File: config.mk
export PLATFORM = ihp-sg13g2
export DESIGN_NAME = mem_port_arbiter
export DESIGN_NICKNAME = d
export VERILOG_FILES = /design/src/rtl/mem_port_arbiter.sv
export SDC_FILE = /design/constraint.sdc
export NUM_CORES = 1
export LEC_CHECK = 0
export BUFFER_PORTS_ARGS = -buffer_cell sg13g2_buf_1
export CAP_MARGIN = 10
export CORE_ASPECT_RATIO = 0.9
export CORE_UTILIZATION = 40
export CTS_CLUSTER_DIAMETER = 120
export CTS_CLUSTER_SIZE = 8
export DETAILED_ROUTE_END_ITERATION = 10
export PLACE_DENSITY = 0.89
export SLEW_MARGIN = 20
export SYNTH_ARGS = -nofsm -noshare
export SYNTH_HDL_FRONTEND = slang
export SYNTH_SLANG_ARGS = --single-unit
File: constraint.sdc
create_clock -name clk -period 1.7 [get_ports clk]
set_input_delay 0.34 -clock clk [delete_from_list [all_inputs] [get_ports clk]]
set_output_delay 0.34 -clock clk [all_outputs]
set_load 0.02 [all_outputs]
File: src/rtl/mem_port_arbiter.sv
// Shares one 32-bit memory port between the fetch (read-only) and data
// (read/write) requesters. One transaction is outstanding at a time; data has
// fixed priority, fetch gets an anti-starvation override, and a response
// timeout synthesises an error response to the owner.
//
//   state   | meaning
//   --------+---------------------------------------------------------------
//   ST_IDLE | arbitrating; winner (or locked winner) presented to memory
//   ST_WAIT | request accepted; waiting for mem_rvalid_i or the timeout
module mem_port_arbiter #(
    parameter int unsigned MAX_STREAK     = 4,
    parameter int unsigned TIMEOUT_CYCLES = 64
) (
    input  logic        clk,
    input  logic        reset,

    input  logic        if_req_i,
    input  logic [31:0] if_addr_i,
    output logic        if_gnt_o,
    output logic        if_rvalid_o,
    output logic [31:0] if_rdata_o,
    output logic        if_err_o,

    input  logic        d_req_i,
    input  logic        d_we_i,
    input  logic [3:0]  d_be_i,
    input  logic [31:0] d_addr_i,
    input  logic [31:0] d_wdata_i,
    output logic        d_gnt_o,
    output logic        d_rvalid_o,
    output logic [31:0] d_rdata_o,
    output logic        d_err_o,

    output logic        mem_req_o,
    output logic        mem_we_o,
    output logic [3:0]  mem_be_o,
    output logic [31:0] mem_addr_o,
    output logic [31:0] mem_wdata_o,
    input  logic        mem_gnt_i,
    input  logic        mem_rvalid_i,
    input  logic [31:0] mem_rdata_i,

    output logic        busy_o
);

    localparam int unsigned SW = $clog2(MAX_STREAK + 1);
    localparam logic [SW-1:0] STREAK_MAX = SW'(MAX_STREAK);
    localparam logic [7:0]    TMO_LAST   = 8'(TIMEOUT_CYCLES - 1);

    typedef enum logic {
        ST_IDLE = 1'b0,
        ST_WAIT = 1'b1
    } state_t;

    state_t        state;
    logic          owner_data;   // 1 = data port owns the outstanding transaction
    logic          lock_valid;
    logic          lock_data;
    logic [SW-1:0] streak;
    logic [7:0]    tmo_cnt;

    logic          win_valid;
    logic          win_data;
    logic          grant;
    logic          rsp_normal;
    logic          rsp_tmo;
    logic [31:0]   sel_addr;

    // Arbitration: a locked winner is kept until granted, otherwise data has
    // priority unless fetch has waited through MAX_STREAK data grants.
    always_comb begin
        win_valid = 1'b0;
        win_data  = 1'b0;
        if (state == ST_IDLE) begin
            if (lock_valid) begin
                win_valid = 1'b1;
                win_data  = lock_data;
            end else if ((streak == STREAK_MAX) && if_req_i) begin
                win_valid = 1'b1;
                win_data  = 1'b0;
            end else if (d_req_i) begin
                win_valid = 1'b1;
                win_data  = 1'b1;
            end else if (if_req_i) begin
                win_valid = 1'b1;
                win_data  = 1'b0;
            end
        end
    end

    assign grant      = win_valid && mem_gnt_i;
    assign rsp_normal = (state == ST_WAIT) && mem_rvalid_i;
    assign rsp_tmo    = (state == ST_WAIT) && !mem_rvalid_i && (tmo_cnt == TMO_LAST);
    assign sel_addr   = win_data ? d_addr_i : if_addr_i;

    // Request, grant and response routing; everything is forced low while
    // reset is held so that live inputs cannot leak through to the outputs.
    always_comb begin
        mem_req_o   = 1'b0;
        mem_we_o    = 1'b0;
        mem_be_o    = 4'b0000;
        mem_addr_o  = 32'h0;
        mem_wdata_o = 32'h0;
        if_gnt_o    = 1'b0;
        d_gnt_o     = 1'b0;
        if_rvalid_o = 1'b0;
        if_err_o    = 1'b0;
        if_rdata_o  = 32'h0;
        d_rvalid_o  = 1'b0;
        d_err_o     = 1'b0;
        d_rdata_o   = 32'h0;
        busy_o      = 1'b0;
        if (reset) begin
            busy_o = (state == ST_WAIT);
            if (win_valid) begin
                mem_req_o  = 1'b1;
                mem_addr_o = sel_addr & 32'hFFFF_FFFC;
                if (win_data) begin
                    mem_we_o    = d_we_i;
                    mem_be_o    = d_be_i;
                    mem_wdata_o = d_wdata_i;
                    d_gnt_o     = mem_gnt_i;
                end else begin
                    mem_be_o    = 4'b1111;
                    if_gnt_o    = mem_gnt_i;
                end
            end
            if (rsp_normal || rsp_tmo) begin
                if (owner_data) begin
                    d_rvalid_o = 1'b1;
                    d_err_o    = rsp_tmo;
                    d_rdata_o  = rsp_normal ? mem_rdata_i : 32'h0;
                end else begin
                    if_rvalid_o = 1'b1;
                    if_err_o    = rsp_tmo;
                    if_rdata_o  = rsp_normal ? mem_rdata_i : 32'h0;
                end
            end
        end
    end

    // Transaction sequencing, lock capture, streak and timeout tracking.
    always_ff @(posedge clk or negedge reset) begin
        if (!reset) begin
            state      <= ST_IDLE;
            owner_data <= 1'b0;
            lock_valid <= 1'b0;
            lock_data  <= 1'b0;
            streak     <= '0;
            tmo_cnt    <= 8'h0;
        end else begin
            case (state)
                ST_IDLE: begin
                    if (grant) begin
                        state      <= ST_WAIT;
                        owner_data <= win_data;
                        lock_valid <= 1'b0;
                        tmo_cnt    <= 8'h0;
                        if (win_data && if_req_i) begin
                            if (streak != STREAK_MAX) begin
                                streak <= streak + SW'(1);
                            end
                        end else begin
                            streak <= '0;
                        end
                    end else if (win_valid) begin
                        lock_valid <= 1'b1;
                        lock_data  <= win_data;
                    end
                end
                ST_WAIT: begin
                    tmo_cnt <= tmo_cnt + 8'h1;
                    if (rsp_normal || rsp_tmo) begin
                        state <= ST_IDLE;
                    end
                end
                default: state <= ST_IDLE;
            endcase
        end
    end

endmodule
### After elaboration in Yosys (flattened, before gate mapping)

Cells that the tools add are included.

| word-level totals | value |
|---|---|
| output and inout port bits | 141 |
| word-level logic and storage cells | 86 |
| register bits | 15 |
| bits of input ports | 139 |

| cells by class | value |
|---|---|
| mux-type cells | 58 |
| bitwise gates (word level) | 2 |
| reductions and logical operators | 13 |
| equal/unequal tests | 5 |
| $add $sub $neg | 2 |

Operators by type and width:

| cell | number |
|---|---|
| $mux W32 | 13 |
| $mux W1 | 37 |
| $pmux W8 S2 | 1 |
| $mux W4 | 3 |
| $add A8 B1 Y8 const B | 1 |
| $eq A8 B6 Y1 const B | 1 |
| $mux W8 | 1 |
| $logic_and A1 B1 Y1 | 6 |
| $mux W3 | 2 |
| $reduce_and A3 Y1 | 2 |
| $reduce_and A2 Y1 | 2 |
| $add A3 B1 Y3 const B | 1 |
| $eq A3 B3 Y1 const B | 1 |
| $ne A3 B3 Y1 const B | 1 |
| $ne A2 B1 Y1 const B | 1 |
| $ne A2 B2 Y1 const B | 1 |
| $not A1 Y1 | 2 |
| $pmux W1 S2 | 1 |
| $reduce_bool A2 Y1 | 1 |
| $logic_not A1 Y1 | 1 |
| $logic_or A1 B1 Y1 | 1 |

### Depth between registers and ports, before layout

Gate-level depths: netlist (run 1).

| depth | value |
|---|---|
| word-level depth | 8 |
| mapped depth | 6 |
| gate-level depth less buffers | 4 |

### Worst setup path before layout (run 1)

No wires, ideal clock.

| path | value |
|---|---|
| path kind | in2out |
| start point | in if_req_i |
| end point | out mem_wdata_o[10] |
| data arrival time | 1.036 ns |
| setup slack | 0.324 ns |
| cell stages on the path | 6 |
| data required time | 1.360 ns |
| buffers on the path | 2 |
| cell sequence | nor2b_1 a21o_1 buf_8 a21oi_2 buf_8 and2_1 |

| on the way | value |
|---|---|
| longest elaborated chain between the ends | 7 |
| elaborated cells on any way between the ends | 12 |
| those cells by class | mux: 11; reduce/logical: 1 |

RTL lines:

| element | line | RTL |
|---|---|---|
| start: declaration | 17 | `input logic if_req_i,` |
| $mux W1 or $logic_and A1 B1 Y1 (tied branches) | 84, 78 |  |
| $mux W1 (on tied branches) | 81, 78 |  |
| $mux W1 (on tied branches) | 78, 75 |  |
| $mux W1 (on tied branches) | 75, 74 |  |
| $mux W1 or $mux W32 (tied branches) | 74, 118 |  |
| $mux W32 (*) | 115 | `if (win_valid) begin` |
| $mux W32 (*) | 113 | `if (reset) begin` |
| end: declaration | 38 | `output logic [31:0] mem_wdata_o,` |

Mark *: on every way between the ends. The rest lies on a longest branch, timed or not.

### Worst setup path after layout (run 1)

| path | value |
|---|---|
| start point | in if_req_i |
| end point | out mem_wdata_o[19] |

The elaborated chain is that of the path after synthesis.

==> results.tsv, run 1 <==
metric	value	unit
min-delay worst type	flip-flop to flip-flop	
net count reported at finish	782	
Metal4 wire length	445	um
register share of total power	0.363	
Syn Inst Count	339	
hold path startpoint	owner_data	
maximum number of pins on one net before global-route repair	9	
CP Launch Type	input port	
power density cells	290.8	nW/um2
Clk pin slew, worst setup/hold paths	0.03	ns
Max Clock Skew	0.002882	ns
number of I/O port buffers	273	
worst-case reg-to-reg path depth	6	
status	finished clean	
number of H-tree levels	2	
antenna diode instance count	0	
tapcell count	0	
worst endpoint required time	1.36	ns
end point of the worst hold path	owner_data	
post-DR wirelength/cell	24.43	um
floorplan die height	126.5	um
largest fanout of any net on the critical path	8	
Ys Warns	1	
via count of the routed design	3303	
library cell appearing most often on the critical path	buf_1	
GR Util All Layers	0.1169	
max incr delay on CP	0.17	ns
data arrival time of the critical path	1.28	ns
Tcrit/Tclk final	0.9512	
# placed instances	634	
number of standard-cell rows in the floorplan	23	
reg2reg end	tmo_cnt[5]	
count of endpoints failing hold in the final timing report	0	
clock tree from TritonCTS	done	
Crit. path cell count	8	
TritonCTS Buffers	5	
setup repair after global routing missed its margin	yes	
post-detailed-route via-to-cell ratio	5.145	
initial core utilization	0.4226	
clock sink total	15	
launch instance of the worst register-to-register path	state	
switching power of the nets	0.0006790	W
static leakage	208.8	nW
Final setup violation count	0	
area overhead of the layout relative to synthesis	61.34	%
global-route wire length before repair	22.69	mm
cell class contributing the biggest share of worst-path delay	buffers and inverters	
Metal2 WL	8.014	mm
Max-cap violations	0	
chip width	136.7	um
fraction of power spent switching nets	0.3889	
number of distinct standard cells referenced by the synthesized netlist	26	
post-route minimum period	1.617	ns
cell breakdown of the critical path	buf_1 > nor2b_2 > a21o_1 > a21oi_2 > buf_8 > buf_2 > and2_1 > buf_1	
Fillers	480	
flip-flop and latch count after synthesis	15	
HPWL after DPL	14.10	mm
number of optimization iterations in the first detailed-route pass	4	
worst slew slack as a fraction of its limit	0.9056	
area of the die	17290	um2
routability-driven placement congestion ratio	0.6656	
hold buffer count at cts	0	
Placed Area	5857	um2
post-synthesis area per instance	10.98	um2
number of max-fanout violations in the final report	0	
Post-Route WL	15.69	mm
number of standard cells in the final layout excluding fillers	642	
insertion delay of the later-clocked pin in the worst-skew pair	0.18	ns
grt total ovfl	0	
Routed Metal3 length	7.228	mm
flop-to-flop setup slack	0.57	ns
portion of the post-synthesis area used by sequential elements	0.1975	
Achievable Freq	0.6184	GHz
drc violations	0	
CP max-delay cell	a21oi_2	
cell area after synthesis	3721	um2
DRT antenna net count	0	
setup slack after placement	-0.01051	ns
part of the power in combinational logic	0.530	
internal power contribution	0.001067	W
master cell of the clock root buffer	buf_4	
Finished Cell Area	6004	um2
minimum setup slack in the final design	0.08289	ns
worst supply voltage drop on vdd	3.430	mV
kind of capture point of the worst setup path	output pin	
cell count of the worst hold path	2	
count of boundary I/O pins	280	
Bufs on Longest Clock Path	2	
part of the power in the clock network	0.108	
share of layout cells above drive strength 1	0.06698	
detailed router's first-iteration violation count	126	
number of slew-limit violations in the final report	0	
critical path start-end classification	input port to output pin	
actual slew at the worst max-slew pin	0.2368	ns
via count of the first global-routing pass	3222	
Crit path buffers/inverters	4	
area of the core	8805	um2
antenna violations before repair	0	
-- synthesized netlist by cell type --
cell	count	area, um2
a21oi_2	1	14.52
nand4_1	2	21.77
or3_1	1	12.70
and3_1	2	25.40
nand2b_1	5	45.36
nand3_1	66	598.8
and2_1	104	943.5
inv_1	10	54.43
a21oi_1	35	317.5
xor2_1	3	43.55
tielo	1	7.258
buf_8	4	94.35
o21ai_1	13	117.9
nor2_1	10	72.58
dfrbpq_1	15	734.8
a21o_1	1	12.70
or4_1	1	14.52
mux2_1	5	90.72
nand2_2	1	10.89
buf_2	10	90.72
xnor2_1	4	58.06
or2_1	1	9.072
nor3_1	2	18.14
buf_1	18	130.6
nor2b_1	4	36.29
nand2_1	20	145.2
-- per-layer routing --
layer | part of all wire | vias to the layer above | GRT usage
Metal1 | - | 1742 | -
Metal2 | 0.51 | 1488 | 0.2978
Metal3 | 0.46 | 73 | 0.1800
Metal4 | 0.028 | 0 | 0.001868
Metal5 | 0 | - | 0
-- worst max-delay path by stage --
stage                     slack (ns)               to      start
final                           0.08  mem_wdata_o[19]   if_req_i
after global routing           -0.04   mem_addr_o[13]  streak[2]
after detailed placement       -0.01    d_rdata_o[23]      reset
after CTS                      0.005   mem_addr_o[12]  streak[2]
after floorplan                 0.32  mem_wdata_o[10]   if_req_i
after global placement          0.04    d_rdata_o[25]      reset
-- logic make-up after synthesis --
logic type      synth area share
mux                      0.02438
simple gates              0.5251
buf+inv                  0.09946
xor+xnor                 0.02730
compound gates            0.1243
other cells             0.001950
flops                     0.1975
-- final cells by class --
type                       instances  area (um2)  area share
multi-input combinational        281        2624      0.4370
timing repair buffer             328        2497      0.4158
sequential                        15       736.6      0.1227
clock buffer                       5       72.58     0.01209
inverter                          10       54.43    0.009066
tie                                2       14.52    0.002418
clock inverter                     1       5.443   0.0009066
-- cells in the final DEF (no fill, tap or decap), types with 2 or more instances in the layout --
| cell type | synthesis | routed |
|---|---|---|
| and3_1 | 2 | 2 |
| buf_2 | 10 | 25 |
| nor2b_2 | 0 | 2 |
| nor2b_1 | 4 | 2 |
| buf_4 | 0 | 8 |
| nor2_2 | 0 | 2 |
| buf_8 | 4 | 3 |
| nand2b_1 | 5 | 5 |
| a21oi_1 | 35 | 35 |
| inv_1 | 10 | 11 |
| nand2_1 | 20 | 20 |
| nor3_1 | 2 | 2 |
| and2_1 | 104 | 104 |
| buf_1 | 18 | 297 |
| dfrbpq_1 | 15 | 14 |
| nand4_1 | 2 | 2 |
| nand3_1 | 66 | 66 |
| o21ai_1 | 13 | 13 |
| tielo | 1 | 2 |
| xnor2_1 | 4 | 4 |
| xor2_1 | 3 | 3 |
| nor2_1 | 10 | 8 |
| mux2_1 | 5 | 5 |
-- stage by stage --
| stage | total power (W) | hold slack, ns | TNS (ns) | util |
|---|---|---|---|---|
| 3_5_place_dp | 0.001535 | 0.3001 | -0.01332 | 0.6652 |
| 2_1_floorplan | 0.001201 | 0.2704 | 0 | - |
| 4_1_cts | 0.001725 | 0.3111 | 0 | 0.6744 |
| 5_1_grt | 0.001860 | 0.3298 | -0.2938 | 0.6818 |
| 3_3_place_gp | 0.001501 | 0.2877 | 0 | 0.6652 |
| 6_report | 0.001746 | 0.3081 | 0 | 0.6818 |
-- worst min-delay path: stages (launching register included) --
cell and delay [ns]:
dfrbpq_1 0.19, nand2_1 0.04, o21ai_1 0.04
-- power by group through the flow --
stage | Sequential (W) | Clock (W) | Combinational (W)
after floorplan | 0.000620 | 0 | 0.000581
after global placement | 0.000631 | 0 | 0.000870
after detailed placement | 0.000634 | 0 | 0.000901
after CTS | 0.000630 | 0.000190 | 0.000905
after global routing | 0.000640 | 0.000203 | 0.00102
final | 0.000633 | 0.000188 | 0.000925
-- flip-flops by register name (all words and copies together), names as in the netlist --
signal / count
tmo_cnt: 8
state: 1
lock_valid: 1
owner_data: 1
lock_data: 1
streak: 3
-- timing repair --
item,4_1_cts,5_1_grt
pin swaps,0,4
setup buffers,0,2
setup endpoints to repair,5,48
gates resized for setup,1,21
(Power assumes the default switching activity.)
==> run 2: changes to the inputs <==
--- a/config.mk
+++ b/config.mk
@@ -7,8 +7,8 @@
 export LEC_CHECK = 0
 export BUFFER_PORTS_ARGS = -buffer_cell sg13g2_buf_1
 export CAP_MARGIN = 10
-export CORE_ASPECT_RATIO = 0.9
 export CORE_UTILIZATION = 40
+export CTS_BUF_LIST = sg13g2_buf_4
 export CTS_CLUSTER_DIAMETER = 120
 export CTS_CLUSTER_SIZE = 8
 export DETAILED_ROUTE_END_ITERATION = 10
==> run 2 against run 1 <==
Non-clock buffer count increased by 7. Setup slack improved by 0.0016 ns. Clock power increased by 3%. Flip-flop and latch count unchanged. First-iteration DRC count increased by 96%. Sequential share of layout area about the same. Register-to-register slack improved by 0.04 ns. Sequential power about the same. Critical path depth unchanged. Largest cell class unchanged.
==> results.tsv, run 2 (synthesis gave the netlist of run 1 again) <==
metric	value	unit	change
data arrival time of the critical path	1.28	ns	about the same
number of max-fanout violations in the final report	0		unchanged
actual slew at the worst max-slew pin	0.1916	ns	-0.04515 ns
Max Clock Skew	0.003946	ns	+0.001063 ns
largest fanout of any net on the critical path	8		unchanged
routability-driven placement congestion ratio	0.6251		-6.1%
worst supply voltage drop on vdd	2.115	mV	-38%
via count of the first global-routing pass	3020		-6.3%
hold path startpoint	owner_data		
Max-cap violations	0		unchanged
setup slack after placement	0.03456	ns	+0.04507 ns
number of slew-limit violations in the final report	0		unchanged
HPWL after DPL	13.98	mm	-0.85%
chip width	131.5	um	-3.8%
hold buffer count at cts	0		unchanged
power density cells	289.9	nW/um2	-0.30%
area overhead of the layout relative to synthesis	61.82	%	
CP Launch Type	input port		
share of layout cells above drive strength 1	0.05085		-0.01613
cell count of the worst hold path	2		unchanged
DRT antenna net count	0		unchanged
min-delay worst type	flip-flop to flip-flop		
Regs by FF count	tmo_cnt x8, streak x3		
number of I/O port buffers	273		unchanged
cell class contributing the biggest share of worst-path delay	buffers and inverters		
initial core utilization	0.4102		-0.01243
flip-flop count of the largest register, all copies and words added	8		unchanged
detailed router's first-iteration violation count	247		+96%
tapcell count	0		unchanged
number of standard-cell rows in the floorplan	25		+8.7%
library cell appearing most often on the critical path	buf_1		
Final setup violation count	0		unchanged
count of boundary I/O pins	280		unchanged
insertion delay of the later-clocked pin in the worst-skew pair	0.18	ns	about the same
via count of the routed design	3304		+0.030%
area of the core	9072	um2	+3.0%
area of the die	17280	um2	about the same
cell breakdown of the critical path	buf_1 > buf_1 > or3_1 > nand3_1 > buf_1 > buf_2 > a21oi_1 > buf_1		
launch instance of the worst register-to-register path	tmo_cnt[0]		
maximum number of pins on one net before global-route repair	9		unchanged
beginning of the critical path	if_req_i		
Worst Hold Slack	0.3058	ns	-0.002290 ns
Crit path buffers/inverters	5		+1
count of endpoints failing hold in the final timing report	0		unchanged
number of optimization iterations in the first detailed-route pass	4		unchanged
net count reported at finish	789		+0.90%
Achievable Freq	0.6190	GHz	about the same
Post-Route WL	15.60	mm	-0.54%
master cell of the clock root buffer	buf_4		
commonest cells after routing, fill and taps aside	buf_1, and2_1, nand3_1		
Largest Register	tmo_cnt		
grt total ovfl	0		unchanged
clock tree from TritonCTS	done		
post-route minimum period	1.616	ns	-0.001567 ns
post-DR wirelength/cell	24.04	um	-1.6%
Util after Layout	0.6638		-0.01805
static leakage	223.0	nW	+6.8%
GR Util All Layers	0.1171		+0.0002654
Clk pin slew, worst setup/hold paths	0.04	ns	about the same
CP max-delay cell	buf_1		
Bufs on Longest Clock Path	2		unchanged
max incr delay on CP	0.15	ns	-0.02 ns
global-route wire length before repair	22.49	mm	-0.86%
number of H-tree levels	2		unchanged
antenna diode instance count	0		unchanged
critical path start-end classification	input port to output pin		
worst-case reg-to-reg path depth	5		-1
Crit. path cell count	8		unchanged
worst slew slack as a fraction of its limit	0.9236		+0.01801
antenna violations before repair	0		unchanged
kind of capture point of the worst setup path	output pin		
worst endpoint required time	1.36	ns	about the same
floorplan die height	131.5	um	+3.9%
TritonCTS Buffers	5		unchanged
Tcrit/Tclk final	0.9503		about the same
drc violations	0		unchanged
minimum setup slack in the final design	0.08445	ns	+0.001567 ns
post-detailed-route via-to-cell ratio	5.091		-1.0%
clock sink total	15		unchanged
commonest non-fill, non-tap cell in the layout	buf_1		
status	finished clean		
[run 2: stage by stage]
| step | total power [W] | TNS (ns) | area [um2] | instances |
|---|---|---|---|---|
| global placement | 0.001492 | 0 | 5880 | 641 |
| floorplan | 0.001201 | 0 | 3729 | 340 |
| finish | 0.001746 | 0 | 6022 | 649 |
| CTS | 0.001731 | 0 | 5962 | 647 |
| detailed placement | 0.001530 | 0 | 5880 | 641 |
| global route | 0.001867 | -0.004523 | 6022 | 649 |
[run 2: final cells by class]
| type | count | area (um2) |
|---|---|---|
| inverters | 10 | 54.43 |
| tie cells | 2 | 14.52 |
| clock buffers | 5 | 72.58 |
| fillers | 502 | 3050 |
| repair buffers | 335 | 2515 |
| flip-flops and latches | 15 | 738.5 |
| multi-input cells | 281 | 2622 |
| clock inverters | 1 | 5.443 |
[run 2: report_power, final]
part / total, W / internal [W] / switching, W
combinational: 0.000918 / 0.000372 / 0.000546
sequential: 0.000635 / 0.000580 / 0.0000550
clock: 0.000194 / 0.000109 / 0.0000840
total: 0.00175 / 0.00106 / 0.000685
[run 2: worst register-to-register path: cells and delay by family, from the launching register on]
family        cells  stage delay [ns]
simple gates      2             0.34
xor+xnor          1             0.15
flops             1             0.24
buf+inv           1             0.14
mux               1             0.10
[run 2: metal layers]
layer   share of wire  track usage  routed length [um]
Metal2           0.47       0.2818                7312
Metal3           0.50       0.1956                7758
Metal5         0.0023            0                  36
Metal4          0.032     0.001640                 496
[run 2: timing repair]
item | CTS | global route
setup buffers | 0 | 2
gates resized for setup | 2 | 17
endpoints found under the setup margin | 1 | 83
pin swaps | 0 | 1
[run 2: path summary, 6_finish.rpt]
check / slack (ns) / to
setup / recovery: 0.08 / mem_addr_o[4]
hold / removal: 0.31 / owner_data
setup reg to reg: 0.61 / tmo_cnt[7]
hold reg to reg: 0.31 / owner_data
max in group asynchronous: 0.86 / streak[1]
min in group asynchronous: 0.43 / tmo_cnt[4]
==> run 3: changes to the inputs <==
--- a/config.mk
+++ b/config.mk
@@ -5,14 +5,15 @@
 export SDC_FILE = /design/constraint.sdc
 export NUM_CORES = 1
 export LEC_CHECK = 0
+export ABC_AREA = 1
 export BUFFER_PORTS_ARGS = -buffer_cell sg13g2_buf_1
 export CAP_MARGIN = 10
-export CORE_UTILIZATION = 40
+export CORE_UTILIZATION = 37
 export CTS_BUF_LIST = sg13g2_buf_4
 export CTS_CLUSTER_DIAMETER = 120
 export CTS_CLUSTER_SIZE = 8
 export DETAILED_ROUTE_END_ITERATION = 10
-export PLACE_DENSITY = 0.89
+export PLACE_DENSITY = 0.85
 export SLEW_MARGIN = 20
 export SYNTH_ARGS = -nofsm -noshare
 export SYNTH_HDL_FRONTEND = slang
==> constraint.sdc (replaced) <==
create_clock -name clk -period 1.55 [get_ports clk]
set_input_delay 0.31 -clock clk [delete_from_list [all_inputs] [get_ports clk]]
set_output_delay 0.31 -clock clk [all_outputs]
set_load 0.02 [all_outputs]
==> run 3 against run 2 <==
Die area rose by 3.5%. Register-to-register slack worse by 0.55 ns. Via count up 9.1%. Sequential share of layout area shrank 0.79 points. Flip-flop and latch count stayed put. Combinational power grew 51%. Highest routed layer unchanged. Setup slack lost 0.069 ns. Clock power up 7%. Final area up 7.7%. Utilization up 3.3 points. First-iteration DRC count down 12%. Final cell count is 8.5% higher.
==> results.tsv, run 3 <==
metric	value	unit	change
hold buffer count at cts	0		unchanged
global-route wire length before repair	22.87	mm	+1.7%
worst supply voltage drop on vdd	6.029	mV	+180%
cell area after synthesis	3607	um2	-3.1%
clock sink total	15		unchanged
clock tree from TritonCTS	done		
area of the core	9299	um2	+2.5%
maximum number of pins on one net before global-route repair	9		unchanged
CP max-delay cell	dfrbpq_2		
area of the die	17890	um2	+3.5%
number of distinct standard cells referenced by the synthesized netlist	21		-19%
kind of capture point of the worst setup path	output pin		
Commonest cells post-synth	inv_1, nor3_1, a21oi_1		
Clk pin slew, worst setup/hold paths	0.03	ns	about the same
antenna diode instance count	0		unchanged
drc violations	0		unchanged
HPWL after DPL	14.12	mm	+1.0%
count of endpoints failing hold in the final timing report	0		unchanged
largest area contributor in the synthesized netlist	dfrbpq_1		
detailed router's first-iteration violation count	218		-12%
initial core utilization	0.3879		-0.02230
Largest Register	tmo_cnt		
Crit path buffers/inverters	3		-2
Worst Hold Slack	0.3116	ns	+0.005780 ns
TritonCTS Buffers	5		unchanged
Tcrit/Tclk final	0.9899		
worst slew slack as a fraction of its limit	0.9121		-0.01148
number of slew-limit violations in the final report	0		unchanged
min-delay worst type	flip-flop to flip-flop		
via count of the routed design	3605		+9.1%
post-synthesis area per instance	9.749	um2	-11%
main area contributors after synthesis	dfrbpq_1, nor3_1, inv_1, a21oi_1, o21ai_1		
cell class contributing the biggest share of worst-path delay	simple AND/OR/NAND/NOR gates		
Finished Cell Area	6483	um2	+7.7%
number of H-tree levels	2		unchanged
GR Util All Layers	0.1150		-0.002128
master cell of the clock root buffer	buf_4		
DRT antenna net count	0		unchanged
post-route minimum period	1.534	ns	
status	finished clean		
largest fanout of any net on the critical path	8		unchanged
Placed Area	5782	um2	-1.7%
Max Clock Skew	0.003188	ns	-0.0007582 ns
max incr delay on CP	0.19	ns	+0.04 ns
hold path startpoint	streak[1]		
post-detailed-route via-to-cell ratio	5.121		+0.59%
CP Launch Type	flip-flop		
launch instance of the worst register-to-register path	tmo_cnt[0]		
number of optimization iterations in the first detailed-route pass	5		+1
cell breakdown of the critical path	nor2_2 > nand3_1 > nand2_1 > nand2_2 > nand2_2 > buf_8 > buf_16 > o21ai_1 > a21oi_1 > buf_2		
flip-flop and latch count after synthesis	15		unchanged
chip width	133.7	um	+1.7%
share of layout cells above drive strength 1	0.1420		+0.09120
number of standard-cell rows in the floorplan	25		unchanged
number of max-fanout violations in the final report	0		unchanged
Syn Inst Count	370		+9.1%
static leakage	227.1	nW	+1.8%
data arrival time of the critical path	1.22	ns	-0.06 ns
portion of the post-synthesis area used by sequential elements	0.2037		+0.006258
area overhead of the layout relative to synthesis	79.73	%	
commonest non-fill, non-tap cell in the layout	buf_1		
Max-cap violations	0		unchanged
Pwr Total	0.002309	W	+32%
antenna violations before repair	0		unchanged
worst endpoint required time	1.24	ns	-0.12 ns
net count reported at finish	844		+7.0%
library cell appearing most often on the critical path	nand2_2		
floorplan die height	133.7	um	+1.7%
Achievable Freq	0.6518	GHz	
leading register cell type out of synthesis	dfrbpq_1		
power density cells	356.2	nW/um2	+23%
Post-Route WL	16.57	mm	+6.2%
Ys Warns	1		unchanged
beginning of the critical path	streak[1]		
Final setup violation count	0		unchanged
setup repair after global routing missed its margin	yes		
count of boundary I/O pins	280		unchanged
flip-flop count of the largest register, all copies and words added	8		unchanged
actual slew at the worst max-slew pin	0.2204	ns	+0.02878 ns
commonest cells after routing, fill and taps aside	buf_1, inv_1, nor3_1		
via count of the first global-routing pass	3295		+9.1%
critical path start-end classification	flip-flop to output pin		
tapcell count	0		unchanged
Bufs on Longest Clock Path	2		unchanged
grt total ovfl	0		unchanged
insertion delay of the later-clocked pin in the worst-skew pair	0.18	ns	about the same
area share of the leading cell type in the synthesized netlist	0.2037		-0.04981
top-count cell post-synth	inv_1		
Regs by FF count	tmo_cnt x8, streak x3		
routability-driven placement congestion ratio	0.7748		+24%
post-DR wirelength/cell	23.53	um	-2.1%
number of I/O port buffers	273		unchanged
run 3: through the flow:
| stage | setup WS (ns) | TNS, ns | cells | util |
|---|---|---|---|---|
| after floorplan | 0.1902 | 0 | 371 | - |
| after global placement | 0.01079 | 0 | 669 | 0.6219 |
| after detailed placement | -0.02106 | -0.1079 | 669 | 0.6219 |
| after CTS | 0.0006136 | 0 | 687 | 0.6455 |
| after global routing | -0.07385 | -1.049 | 704 | 0.6972 |
| final | 0.01572 | 0 | 704 | 0.6972 |
run 3: worst min-delay path, cell delays in order (launching register included):
cell,delay [ns]
dfrbpq_2,0.19
nand2_1,0.04
nand2_1,0.05
run 3: report_power, final:
| part | total, W | switching [W] | internal [W] |
|---|---|---|---|
| logic | 0.00139 | 0.000806 | 0.000584 |
| clock network | 0.000207 | 0.0000873 | 0.000120 |
| registers | 0.000712 | 0.0000410 | 0.000671 |
| total | 0.00231 | 0.000934 | 0.00138 |
run 3: worst paths after layout:
check | to | slack, ns | cells past startpoint
min in group asynchronous | streak[0] | 0.37 | 1
max in group asynchronous | tmo_cnt[2] | 0.73 | 3
min | streak[1] | 0.31 | 2
max reg2reg | tmo_cnt[7] | 0.06 | 16
min reg2reg | streak[1] | 0.31 | 2
max | mem_addr_o[16] | 0.02 | 10
run 3: routing by layer:
metal,GRT usage,vias to the layer above,wire length (um)
Metal2,0.2496,1578,6806
Metal3,0.2110,175,8855
Metal5,0,-,1
Metal1,-,1850,-
Metal4,0.002890,2,902
run 3: cell families (layout without fill, tap and decap cells):
group                  Yosys count  count (layout)  synth area share
buffers and inverters          116             449            0.2027
XOR/XNOR                         1               1          0.004024
AO/OA/AOI/OAI                   80              80            0.2032
multiplexers                     1               1          0.005030
AND/OR/NAND/NOR                156             156            0.3793
other                            1               2          0.002012
flip-flops                      15              15            0.2037
run 3: layout make-up:
type	count	area [um2]
sequential	15	743.9
tie	2	14.52
timing repair buffer	356	2985
inverter	87	489.9
clock inverter	1	5.443
fill	461	2816
clock buffer	5	72.58
multi-input combinational	238	2172
run 3: what timing repair did:
item                                    4_1_cts  5_1_grt
endpoints found under the setup margin       52       89
setup buffers                                12       18
pin swaps                                     2        7
resized for setup                            22       75
